===== config.mk =====
export PLATFORM = asap7
export DESIGN_NAME = sar_adc_ctrl_flat
export DESIGN_NICKNAME = d
export VERILOG_FILES = /design/src/rtl/sar_adc_ctrl_if.sv /design/src/rtl/sar_adc_ctrl.sv /design/src/flat_wrapper.sv
export SDC_FILE = /design/constraint.sdc
export NUM_CORES = 1
export LEC_CHECK = 0
export BUFFER_PORTS_ARGS = -buffer_cell BUFx2_ASAP7_75t_R
export CAP_MARGIN = 15
export CORE_MARGIN = 1
export CORE_UTILIZATION = 45
export CORNER = BC
export DETAILED_ROUTE_END_ITERATION = 10
export PLACE_DENSITY_LB_ADDON = 0.08
export SETUP_SLACK_MARGIN = 10.0
export SYNTH_ARGS = -nofsm -noshare
export SYNTH_HDL_FRONTEND = slang
export SYNTH_SLANG_ARGS = --single-unit

===== constraint.sdc =====
# times in ps, capacitances in fF
create_clock -name clock -period 200 [get_ports clock]
set_input_delay 20 -clock clock [delete_from_list [all_inputs] [get_ports clock]]
set_output_delay 20 -clock clock [all_outputs]
set_load 0.5 [all_outputs]

===== src/rtl/sar_adc_ctrl_if.sv =====
// Start-of-conversion handshake, DAC trial code and comparator bundle
// between the SAR controller (slave) and its consumer/analog front end (master).
interface sar_adc_ctrl_if;
  logic       soc;
  logic       eoc;
  logic [7:0] x;
  logic [7:0] dac;
  logic       cmp;

  modport master (
    output soc,
    output cmp,
    input  eoc,
    input  x,
    input  dac
  );

  modport slave (
    input  soc,
    input  cmp,
    output eoc,
    output x,
    output dac
  );
endinterface


===== src/rtl/sar_adc_ctrl.sv =====
// Successive-approximation converter controller: answers a soc/eoc handshake,
// resolves one bit per settle window (MSB first) through an external DAC and
// comparator, and publishes the 8-bit result on x when eoc rises.
module sar_adc_ctrl #(
  parameter int unsigned SETTLE = 2  // cycles each trial code is held; 1..16
) (
  input  logic           clock,
  input  logic           reset,
  sar_adc_ctrl_if.slave  bus
);

  typedef enum logic [1:0] {
    IDLE = 2'd0,
    CONV = 2'd1,
    FIN  = 2'd2
  } state_e;

  localparam logic [3:0] CNT_LOAD = 4'(SETTLE - 1);

  state_e     state_q, state_d;
  logic [2:0] k_q, k_d;
  logic [3:0] cnt_q, cnt_d;
  logic [7:0] trial_q, trial_d;
  logic [7:0] x_q, x_d;
  logic       eoc_q, eoc_d;

  // State register; reset aborts any conversion and re-arms idle immediately.
  always_ff @(posedge clock or posedge reset) begin
    if (reset) begin
      state_q <= IDLE;
      k_q     <= 3'd7;
      cnt_q   <= '0;
      trial_q <= '0;
      x_q     <= '0;
      eoc_q   <= 1'b1;
    end else begin
      state_q <= state_d;
      k_q     <= k_d;
      cnt_q   <= cnt_d;
      trial_q <= trial_d;
      x_q     <= x_d;
      eoc_q   <= eoc_d;
    end
  end

  // Next-state logic: settle countdown, bit judgement, and the soc/eoc handshake.
  always_comb begin
    state_d = state_q;
    k_d     = k_q;
    cnt_d   = cnt_q;
    trial_d = trial_q;
    x_d     = x_q;
    eoc_d   = eoc_q;

    case (state_q)
      IDLE: begin
        if (bus.soc) begin
          eoc_d   = 1'b0;
          trial_d = 8'h80;
          k_d     = 3'd7;
          cnt_d   = CNT_LOAD;
          state_d = CONV;
        end
      end

      CONV: begin
        if (cnt_q != '0) begin
          cnt_d = cnt_q - 4'd1;
        end else begin
          // Keep or clear the bit under trial, then tentatively set the next one.
          trial_d[k_q] = bus.cmp;
          if (k_q != '0) begin
            trial_d[k_q - 3'd1] = 1'b1;
            k_d                 = k_q - 3'd1;
            cnt_d               = CNT_LOAD;
          end else begin
            state_d = FIN;
          end
        end
      end

      FIN: begin
        // Completion waits for soc to drop so a held request cannot retrigger.
        if (!bus.soc) begin
          x_d     = trial_q;
          eoc_d   = 1'b1;
          state_d = IDLE;
        end
      end

      default: begin
        state_d = IDLE;
      end
    endcase
  end

  assign bus.eoc = eoc_q;
  assign bus.x   = x_q;
  assign bus.dac = trial_q;

endmodule


===== src/flat_wrapper.sv =====
// flat-port wrapper written by rule: the top's interface ports become plain ports
module sar_adc_ctrl_flat 
#(
  parameter int unsigned SETTLE = 2                                          
)
  (clock, reset, bus_soc, bus_cmp, bus_eoc, bus_x, bus_dac);
  sar_adc_ctrl_if bus_i ();
  input  logic clock;
  input  logic reset;
  input wire logic [$bits(bus_i.soc)-1:0] bus_soc;
  input wire logic [$bits(bus_i.cmp)-1:0] bus_cmp;
  output wire logic [$bits(bus_i.eoc)-1:0] bus_eoc;
  output wire logic [$bits(bus_i.x)-1:0] bus_x;
  output wire logic [$bits(bus_i.dac)-1:0] bus_dac;
  assign bus_i.soc = bus_soc;
  assign bus_i.cmp = bus_cmp;
  assign bus_eoc = bus_i.eoc;
  assign bus_x = bus_i.x;
  assign bus_dac = bus_i.dac;
  sar_adc_ctrl #(.SETTLE(SETTLE)) u_core (.clock(clock), .reset(reset), .bus(bus_i));
endmodule

After elaboration in Yosys (flattened, before gate mapping)
Cells that the tools add are included.
{ "word_totals": {"ff_bits": 26, "latch_bits": 0, "mem_bits_rw": 0, "rom_bits": 0, "in_bits": 4, "word_cells": 60, "mem_count": 0} }
{ "op_classes": {"add_sub_neg": 2, "n_mul": 0, "div_mod_pow": 0, "n_lt_le_gt_ge": 4, "eq_ne": 8, "shifts": 0, "mux": 25, "n_bitwise": 2, "n_reduce_logical": 13} }
{ "ops": {"columns": ["operator", "n"], "rows": [
  ["8-bit two-way mux", 3],
  ["8-bit case mux with 2 select lines", 1],
  ["4-bit two-way mux", 3],
  ["3-bit two-way mux", 3],
  ["3-bit AND reduction", 3],
  ["8-bit bitwise mux", 1],
  ["3-bit by 4-bit < comparator with 1-bit output (second input constant)", 2],
  ["2-bit two-way mux", 4],
  ["2-bit inequality test (second input constant)", 4],
  ["8-bit bitwise OR", 1],
  ["4-bit case mux with 2 select lines", 1],
  ["4-bit AND reduction", 2],
  ["1-bit demux with 3-bit select", 2],
  ["3-bit by 1-bit >= comparator with 1-bit output (second input constant)", 2],
  ["2-bit case mux with 3 select lines", 1],
  ["3-bit case mux with 2 select lines", 1],
  ["1-bit two-way mux", 4],
  ["2-bit nonzero test", 2],
  ["4-bit nonzero test", 1],
  ["4-bit by 1-bit subtractor with 4-bit output (second input constant)", 1],
  ["3-bit by 1-bit inequality test with 1-bit output (second input constant)", 1],
  ["3-bit nonzero test", 1],
  ["3-bit by 1-bit subtractor with 3-bit output (second input constant)", 1],
  ["2-bit by 1-bit equality test with 1-bit output (second input constant)", 1],
  ["7 further kinds", 8]
]} }

Longest topological paths before layout
Gate-level depths: netlist of run 1.
{ "logic_depth": {"word_depth": 9, "depth_mapped": 6, "mapped_depth_nobuf": 4} }

Worst setup path after synthesis of run 1
OpenSTA, ideal clock, no wires.
{ "synth_path": {"path_kind": "reg-to-reg", "from": "register u_core.cnt_q[0]", "to": "register u_core.trial_q[4], in the netlist u_core.bus.dac[4]", "arrival_time_ps": 152.0, "required_ps": 185.4, "setup_slack_ps": 33.4, "path_stages_with_launch": 6, "n_path_buf": 1, "cell_sequence": "DFFASRHQNx1 AND4x1 AND3x1 BUFx6f OA211x2 OA22x2"} }
{ "synth_between": {"elab_chain_cells": 3} }
{ "synth_lines": {"columns": ["element", "line", "text"], "rows": [
  ["from (decl)", "sar_adc_ctrl.sv:22", "logic [3:0] cnt_q, cnt_d;"],
  ["from (signal assigned)", "sar_adc_ctrl.sv:39", "cnt_q <= cnt_d;"],
  ["4-bit nonzero test", "sar_adc_ctrl.sv:67", "if (cnt_q != '0) begin"],
  ["2-bit inequality test (no source line)", null, null],
  ["3-bit AND reduction (no source line)", null, null],
  ["to (signal assigned)", "sar_adc_ctrl.sv:40", "trial_q <= trial_d;"],
  ["to (decl)", "sar_adc_ctrl.sv:23", "logic [7:0] trial_q, trial_d;"]
]} }
No other way between the ends.
A chain may end at the register's enable or synchronous reset.

Worst setup path after layout of run 1
{ "layout_path": {"from": "register u_core.cnt_q[1]", "to": "register u_core.trial_q[4], in the netlist u_core.bus.dac[4]"} }
The elaborated chain is that of the path after synthesis.

==> results of run 1 <==
## report_power, final
group	switching, W	internal [W]	total, W
combinational	0.000287	0.000327	0.000614
sequential	0.0000850	0.000316	0.000401
clock	0.0000631	0.0000237	0.0000868
## tightest hold or removal path, cell delays in order
cell and delay (ps):
BUFx2 10, BUFx2 12, INVx1 6, BUFx6f 21
## per-stage QoR
stage	hold slack [ps]	power [W]	cells
after floorplan	31.8	0.000928	176
after global placement	41.4	0.00102	245
after detailed placement	41.4	0.00102	245
after CTS	3.00	0.00111	250
after global routing	1.82	0.00114	250
final	3.49	0.00110	250
## cell usage after synthesis, drive strengths merged
cell and n:
OA211 3, AND2 4, AOI22 1, AO22 1, AND4 5, NAND2 13, OA21 16, OR2 2
OR3 5, AO21 13, BUF 7, AND3 7, OA22 2, AOI211 1, AO32 3, OAI22 3
OR4 2, NOR2 5, INV 28, TIEHI 1, AOI21 2, DFFASRHQN 26, OR5 1
## registers in the layout, indices dropped and copies added (netlist names)
signal          flops
u_core.bus.x        8
u_core.state_q      2
u_core.bus.eoc      1
u_core.cnt_q        4
u_core.k_q          3
u_core.bus.dac      8
## final timing paths
| path | from | endpoint | depth (start not counted) |
|---|---|---|---|
| setup / recovery | u_core.cnt_q[1]$_DFFE_PP0P_ | u_core.bus.dac[4]$_DFFE_PP0P_ | 4 |
| hold / removal | reset | u_core.bus.x[4]$_DFFE_PP0P_ | 4 |
| setup reg to reg | u_core.cnt_q[1]$_DFFE_PP0P_ | u_core.bus.dac[4]$_DFFE_PP0P_ | 4 |
| hold reg to reg | u_core.cnt_q[3]$_DFFE_PP0P_ | u_core.cnt_q[3]$_DFFE_PP0P_ | 1 |
| max in group asynchronous | reset | u_core.k_q[2]$_DFFE_PP1P_ | 4 |
| min in group clock | bus_soc | u_core.state_q[1]$_DFFE_PP0P_ | 3 |
## cell families after synthesis
group                  synth area share
other                           0.00208
buffers and inverters            0.0965
AOI/OAI and AO/OA                 0.235
DFF                               0.469
and+or+nand+nor                   0.198
## final cells by class
cell class                 instances  area, um2
clock buffer                       3      0.219
clock inverter                     1     0.0729
fill                             247       20.7
inverter                          28       1.24
multi-input combinational         89       9.08
sequential                        26       9.86
tap                               50       1.46
tie                               26       1.14
timing repair buffer              27       2.11
## per-layer routing
layer	vias up	track usage	part of all wire
M4	17	0.0154	0.066
M3	81	0.127	0.51
M6	0	0	0
M1	579	-	-
M7	-	0	0
M5	0	0.0190	0.032
M2	816	0.132	0.39
==> reports/results.ini, run 1 <==
[status]
status=complete, no violations

[layout]
area_growth_pct=19.8
final_cell_mix=INVx1, DFFASRHQNx1, TIEHIx1
antenna_cells=0
fin_nets=205
utilization=0.548
final_common_cell=INVx1
drive_above_1_share=0.325
fin_area_um2=25.2

[detailed_routing]
drc_errors=0
ant_nets=0
first_pass_iters=4
wl_m2_um=147
routed-wl-m4_um=25
wl_m3_um=194
viasPerCell=5.97
post_drt_wl_per_cell_um=1.52
dr_total_vias=1493
drt_iter0_drc=44
wl_um=379

[clock_network]
clkTransAtPathRegs_ps=35
postCtsSetupRepairBufs=0
cts_buffers=3
cts_sinks=26
cts_root_buf=BUFx2
cts_hold_buffers=1
clk_path_buf_depth=2
clkLatencyLatePin_ps=39
cts-htree-levels=1
tritoncts=built
cts-resized-gates=0

[worst_setup_path]
crit_path_top_delay_cell=DFFASRHQNx1
cp_data_arrival_time_ps=213
rrSetupSlack_ps=14
cp-start-kind=flop
max_stage_delay_ps=59
cp_num_buf_inv=0
crit_chain=AND4x1 > AND3x1 > OA211x2 > OA22x2
cp_top_family=simple AND/OR/NAND/NOR gates
cp-end-kind=flop
critPathKind=flop to flop
crit_path_max_fanout=9
required_ps=227

[timing]
setup_viol=0
skew_ps=3.89
tightest_slew_ps=70.0
drv_slew=0
fmax_ghz=5.37
setup_tns_ps=0
layout_setup_ws_ps=13.9
post-route-period-util=0.931
rsz0062_at_grt=no
relSlewSlack=0.781
period_needed_ps=186
report.final.hold_viol_count=0

[placed_design]
dpl_cell_area_um2=24.8
pre_cts_ws_ps=18.9
hpwl_um=283
gp_congestion=0.517
portBuffers=20

[synthesis]
ys_types=34
netlist_instances=151
yosysSeqAreaShare=0.469
netlist_top_cells_area=DFFASRHQNx1, OA21x2, INVx1, NAND2x1, AO21x1
synthesis.area_um2=21.0
ys_warn_count=1
yosysTopAreaCell=DFFASRHQNx1
yosys_register_bits=26
avgSynthCellArea_um2=0.139
yosysTopAreaCellShare=0.469

[flow_run]
drv_cap=0

[floorplan]
die_area_um2=78.0
die_x_um=8.83
initial_core_util=0.457
design.core.area_um2=45.9
ios=21
rows=25
fp.dieH_um=8.83

[grt]
grt_pass1_vias=1354
grt_pass1_wl_um=605
track_usage=0.0606
grt.overflow.total=0
grt_max_degree=27

[pwr]
irDropWorstVdd_v=0.00683
power.leakage_nw=12.0
power.density_nw_per_um2=43800

[hold_path]
min_path_type=input pin to async pin

Note: power is estimated with default switching activity, not from simulation.
==> run 2: changes to the inputs <==
- ABC_AREA: not set -> 1
- CORE_UTILIZATION: 45 -> 41
==> reports/results.ini, run 2 <==
[status]
status=complete, no violations

[hold_path]
holdPathStages=3
min_path_type=input pin to flop

[worst_setup_path]
cp_data_arrival_time_ps=205  ; -7 ps
cp-start-kind=flop
rr_worst_depth=7  ; +3
rrSetupSlack_ps=19  ; +5 ps
critPathKind=flop to flop
crit_path_max_fanout=11  ; +2
cp-end-kind=flop
required_ps=225  ; -2 ps

[layout]
fin_cells=272  ; +8.8%
drive_above_1_share=0.271  ; -0.0544
fin_area_um2=27.6  ; +9.6%
final_common_cell=INVx1
fin_nets=223  ; +8.8%
area_growth_pct=18.9
n_fill_cell=294  ; +19%
antenna_cells=0  ; unchanged
utilization=0.508  ; -0.0405
final_cell_mix=INVx1, DFFASRHQNx1, TIEHIx1

[floorplan]
fp.dieH_um=9.52  ; +7.8%
design.core.area_um2=54.3  ; +18%
die_x_um=9.52  ; +7.8%
initial_core_util=0.427  ; -0.0305
die_area_um2=90.6  ; +16%
ios=21  ; unchanged
rows=27  ; +8.0%

[grt]
grt_pass1_wl_um=655  ; +8.3%
grt_pass1_vias=1457  ; +7.6%
grt.overflow.total=0  ; unchanged
grt_max_degree=16  ; -41%
track_usage=0.0553  ; -0.00534

[clock_network]
cts_sinks=26  ; unchanged
tritoncts=built
clk_path_buf_depth=2  ; unchanged
cts_buffers=3  ; unchanged
cts_root_buf=BUFx2
cts-htree-levels=1  ; unchanged
clkLatencyLatePin_ps=37  ; about the same
clkTransAtPathRegs_ps=32  ; -3 ps

[detailed_routing]
viasPerCell=5.33  ; -11%
first_pass_iters=2  ; -2
wl_um=371  ; -2.1%
ant_nets=0  ; unchanged
drc_errors=0  ; unchanged
routed-wl-m4_um=18  ; -28%
wl_m3_um=188  ; -3.1%
drt_iter0_drc=11  ; -75%
post_drt_wl_per_cell_um=1.36  ; -10%
dr_total_vias=1451  ; -2.8%
wl_m2_um=149  ; +1.4%

[pwr]
power.leakage_nw=14.3  ; +19%
finalPower_w=0.00108  ; -2.1%
power.density_nw_per_um2=39100  ; -11%
irDropWorstVdd_v=0.00730  ; +7.0%

[flow_run]
drv_cap=0  ; unchanged

[timing]
skew_ps=3.57  ; -0.311 ps
tightest_slew_ps=86.9  ; +16.8 ps
rsz0062_at_grt=no
setup_tns_ps=0  ; unchanged
fmax_ghz=5.54  ; +3.0%
setup_viol=0  ; unchanged
post-route-period-util=0.903  ; -0.0273
period_needed_ps=181  ; -5.47 ps
relSlewSlack=0.729  ; -0.0526
report.final.hold_viol_count=0  ; unchanged
drv_slew=0  ; unchanged

[synthesis]
synthesis.area_um2=23.2  ; +10%
yosysTopAreaCell=DFFASRHQNx1
post_synth_xor_area_fraction=0.0138  ; +0.0138
yosys_register_bits=26  ; unchanged
netlist_instances=169  ; +12%
synth_comb_area_leader=simple AND/OR/NAND/NOR gates
yosys.area_share.simple=0.265  ; +0.0675
synthFlopType=DFFASRHQNx1
avgSynthCellArea_um2=0.137  ; -1.4%
ys_warn_count=1  ; unchanged
yosysSeqAreaShare=0.425  ; -0.0442
synth_common_cells=INVx1, DFFASRHQNx1, OAI21x1
synth_fa_ha_area_frac=0  ; unchanged
synth_compound_area_frac=0.193  ; -0.0416
yosysMostFrequentCell=INVx1
netlist_top_cells_area=DFFASRHQNx1, OAI21x1, NOR2x1, NAND2x2, NAND2x1
yosysTopAreaCellShare=0.425  ; -0.0442
async_flop_share=1.00  ; unchanged
ys_types=25  ; -26%

[placed_design]
dpl_cell_area_um2=27.0  ; +8.8%
dp_cells=266  ; +8.6%
gp_congestion=0.491  ; -5.1%
hpwl_um=300  ; +6.0%
portBuffers=20  ; unchanged

[run 2: cell type report]
cell class	instances	area, um2	area share
clock buffers	4	0.394	0.0143
inverters	33	1.62	0.0587
multi-input cells	103	10.9	0.397
flip-flops and latches	26	9.86	0.357
well taps	54	1.57	0.0571
tie cells	26	1.14	0.0412
repair buffers	26	2.06	0.0745
[run 2: kinds of logic (layout without fill, tap and decap cells)]
| family | after synthesis | count (layout) |
|---|---|---|
| buffers and inverters | 39 | 63 |
| flip-flops | 26 | 26 |
| AND/OR/NAND/NOR | 59 | 59 |
| other | 1 | 26 |
| AO/OA/AOI/OAI | 42 | 42 |
| XOR/XNOR | 2 | 2 |
[run 2: timing repair]
item	CTS	global route
hold buffers	1	0
hold endpoints to repair	7	0
setup endpoints to repair	0	6
setup buffers	0	1
resized for setup	0	1
[run 2: layer usage]
metal	GRT usage	vias up	part of all wire
M3	0.116	47	0.51
M6	0	0	0
M4	0.0124	14	0.049
M2	0.121	803	0.40
M1	-	587	-
M7	0	-	0
M5	0.0187	0	0.038
[run 2: worst paths after layout]
path | startpoint | end
max reg2reg | u_core.state_q[0]$_DFFE_PP0P_ | u_core.bus.dac[6]$_DFFE_PP0P_
min in group asynchronous | reset | u_core.bus.dac[0]$_DFFE_PP0P_
max in group asynchronous | reset | u_core.bus.dac[5]$_DFFE_PP0P_
max | u_core.state_q[0]$_DFFE_PP0P_ | u_core.bus.dac[6]$_DFFE_PP0P_
min reg2reg | u_core.cnt_q[3]$_DFFE_PP0P_ | u_core.cnt_q[3]$_DFFE_PP0P_
min | bus_soc | u_core.state_q[1]$_DFFE_PP0P_
[run 2: worst max-delay path, stage by stage (launching register included)]
cell         delay [ps]
DFFASRHQNx1          61
INVx3                 9
NAND2x2              23
INVx6                12
AOI21x1              10
BUFx4f               25
NAND2x1              10
NAND2x1              10
[run 2: report_power, final]
group          internal (W)  leakage (nW)  total, W  switching, W
clock             0.0000432         0.283  0.000103     0.0000601
combinational      0.000253          10.9  0.000640      0.000386
sequential         0.000270          3.06  0.000337     0.0000673
[run 2: metrics by stage]
stage | hold slack, ps | setup WS, ps
after global placement | 37.6 | 22.5
final | 4.37 | 19.3
after floorplan | 31.8 | 33.4
after detailed placement | 38.3 | 19.3
after CTS | 3.83 | 14.3
after global routing | 2.99 | 12.3
==> run 3: changes to the inputs <==
- REMOVE_ABC_BUFFERS: not set -> 1
==> reports/results.ini, run 3 (same netlist as run 2, synthesis figures left out) <==
[pwr]
power.leakage_nw=14.4  ; +1.3%
power.density_nw_per_um2=39300  ; +0.53%
irDropWorstVdd_v=0.00778  ; +6.5%

[worst_setup_path]
rrSetupSlack_ps=16  ; -3 ps
critPathKind=flop to flop
cp_data_arrival_time_ps=208  ; +3 ps
cp_common_cell=NAND2x1
crit_path_max_fanout=11  ; unchanged
rr_worst_depth=7  ; unchanged
r2r_end=u_core.bus.dac[6]$_DFFE_PP0P_
required_ps=225  ; about the same
cp-start-kind=flop
cp-end-kind=flop
max_stage_delay_ps=61  ; about the same
crit_path_top_delay_cell=DFFASRHQNx1
crit_chain=INVx3 > NAND2x2 > INVx6 > AOI21x1 > BUFx3 > NAND2x1 > NAND2x1
reg2reg_from=u_core.state_q[0]$_DFFE_PP0P_

[layout]
area_growth_pct=20.0
drive_above_1_share=0.284  ; +0.0131
fin_cells=276  ; +1.5%
antenna_cells=0  ; unchanged
final_common_cell=INVx1
fin_nets=227  ; +1.8%
final_cell_mix=INVx1, DFFASRHQNx1, TIEHIx1

[timing]
period_needed_ps=184  ; +3.21 ps
fmax_ghz=5.44  ; -1.7%
report.final.hold_viol_count=0  ; unchanged
drv_slew=0  ; unchanged
relSlewSlack=0.715  ; -0.0141
post-route-period-util=0.919  ; +0.0161
setup_tns_ps=0  ; unchanged
tightest_slew_ps=91.4  ; +4.51 ps
skew_ps=3.72  ; +0.145 ps
setup_viol=0  ; unchanged
rsz0062_at_grt=no

[floorplan]
die_area_um2=90.6  ; unchanged
initial_core_util=0.427  ; unchanged
ios=21  ; unchanged
rows=27  ; unchanged
design.core.area_um2=54.3  ; unchanged
die_x_um=9.52  ; unchanged
fp.dieH_um=9.52  ; unchanged

[detailed_routing]
ant_nets=0  ; unchanged
viasPerCell=5.31  ; -0.50%
wl_m2_um=155  ; +4.0%
wl_m3_um=184  ; -2.1%
drt_iter0_drc=28  ; +17
dr_total_vias=1465  ; +0.96%
first_pass_iters=2  ; unchanged
wl_um=376  ; +1.3%
post_drt_wl_per_cell_um=1.36  ; -0.12%
drc_errors=0  ; unchanged
routed-wl-m4_um=24  ; +33%

[hold_path]
min_to=u_core.state_q[1]$_DFFE_PP0P_
min_from=bus_soc
min_path_type=input pin to flop
holdPathStages=3  ; unchanged

[clock_network]
cts_root_buf=BUFx2
cts_sinks=26  ; unchanged
cts_buffers=3  ; unchanged
clkTransAtPathRegs_ps=33  ; about the same
clk_path_buf_depth=2  ; unchanged
cts-resized-gates=0  ; unchanged
clkLatencyLatePin_ps=38  ; about the same
tritoncts=built
cts-htree-levels=1  ; unchanged

[grt]
grt.overflow.total=0  ; unchanged
grt_pass1_vias=1366  ; -6.2%
track_usage=0.0526  ; -0.00267
grt_max_degree=15  ; -1
grt_pass1_wl_um=607  ; -7.3%

[flow_run]
drv_cap=0  ; unchanged

[placed_design]
dp_cells=267  ; +0.38%
gp_congestion=0.495  ; +0.88%
portBuffers=20  ; unchanged
hpwl_um=294  ; -1.9%

[status]
status=complete, no violations

run 3: changes by cell type in the layout (fill, tap and decap cells not counted):
cell    change
BUFx3       +6
BUFx4f      -1
BUFx6f      -1
run 3: through the flow:
| stage | worst slack (ps) | area, um2 | util | hold slack (ps) | power (W) |
|---|---|---|---|---|---|
| after floorplan | 10.8 | 23.6 | - | 31.8 | 0.000880 |
| after global placement | 22.8 | 27.0 | 0.498 | 37.6 | 0.000974 |
| after detailed placement | 19.4 | 27.0 | 0.498 | 37.8 | 0.000980 |
| after CTS | 12.6 | 27.5 | 0.506 | 1.58 | 0.00108 |
| after global routing | 10.3 | 27.8 | 0.513 | 0.869 | 0.00114 |
| final | 16.1 | 27.8 | 0.513 | 2.30 | 0.00110 |
run 3: worst max-delay path: cells and delay by family (launching register included):
kind	cells	cell delay, ps
buf+inv	3	51
flops	1	61
simple gates	3	44
compound gates	1	9
run 3: worst max path at each step:
| stage | cells past startpoint | end | from | slack (ps) |
|---|---|---|---|---|
| floorplan | 5 | u_core.bus.dac[6]$_DFFE_PP0P_ | u_core.cnt_q[0]$_DFFE_PP0P_ | 11 |
| global placement | 6 | u_core.bus.dac[6]$_DFFE_PP0P_ | u_core.cnt_q[0]$_DFFE_PP0P_ | 23 |
| detailed placement | 6 | u_core.bus.dac[6]$_DFFE_PP0P_ | u_core.cnt_q[0]$_DFFE_PP0P_ | 19 |
| CTS | 6 | u_core.bus.dac[6]$_DFFE_PP0P_ | u_core.cnt_q[0]$_DFFE_PP0P_ | 13 |
| global route | 7 | u_core.bus.dac[6]$_DFFE_PP0P_ | u_core.state_q[0]$_DFFE_PP0P_ | 10 |
| finish | 7 | u_core.bus.dac[6]$_DFFE_PP0P_ | u_core.state_q[0]$_DFFE_PP0P_ | 16 |
run 3: power by group:
group / internal [W] / total [W] / switching [W]
Combinational: 0.000265 / 0.000660 / 0.000394
Sequential: 0.000270 / 0.000333 / 0.0000638
Clock: 0.0000432 / 0.000103 / 0.0000597
Total: 0.000578 / 0.00110 / 0.000518
run 3: routing by layer:
layer	vias to the layer above	share of wire	global-route usage
M1	595	-	-
M2	807	0.41	0.123
M6	0	0	0
M5	0	0.032	0.0158
M4	14	0.064	0.0138
M7	-	0	0
M3	49	0.49	0.104
run 3: layout make-up:
cell class	instances	area [um2]
tie	26	1.14
timing repair buffer	30	2.32
sequential	26	9.86
multi-input combinational	103	10.9
tap	54	1.57
fill	324	26.5
clock buffer	4	0.394
inverter	33	1.62
run 3: timing repair:
action                                  4_1_cts  5_1_grt
hold buffers                                  1        0
hold endpoints to repair                      8        0
endpoints found under the setup margin        0        6
setup buffers                                 0        4
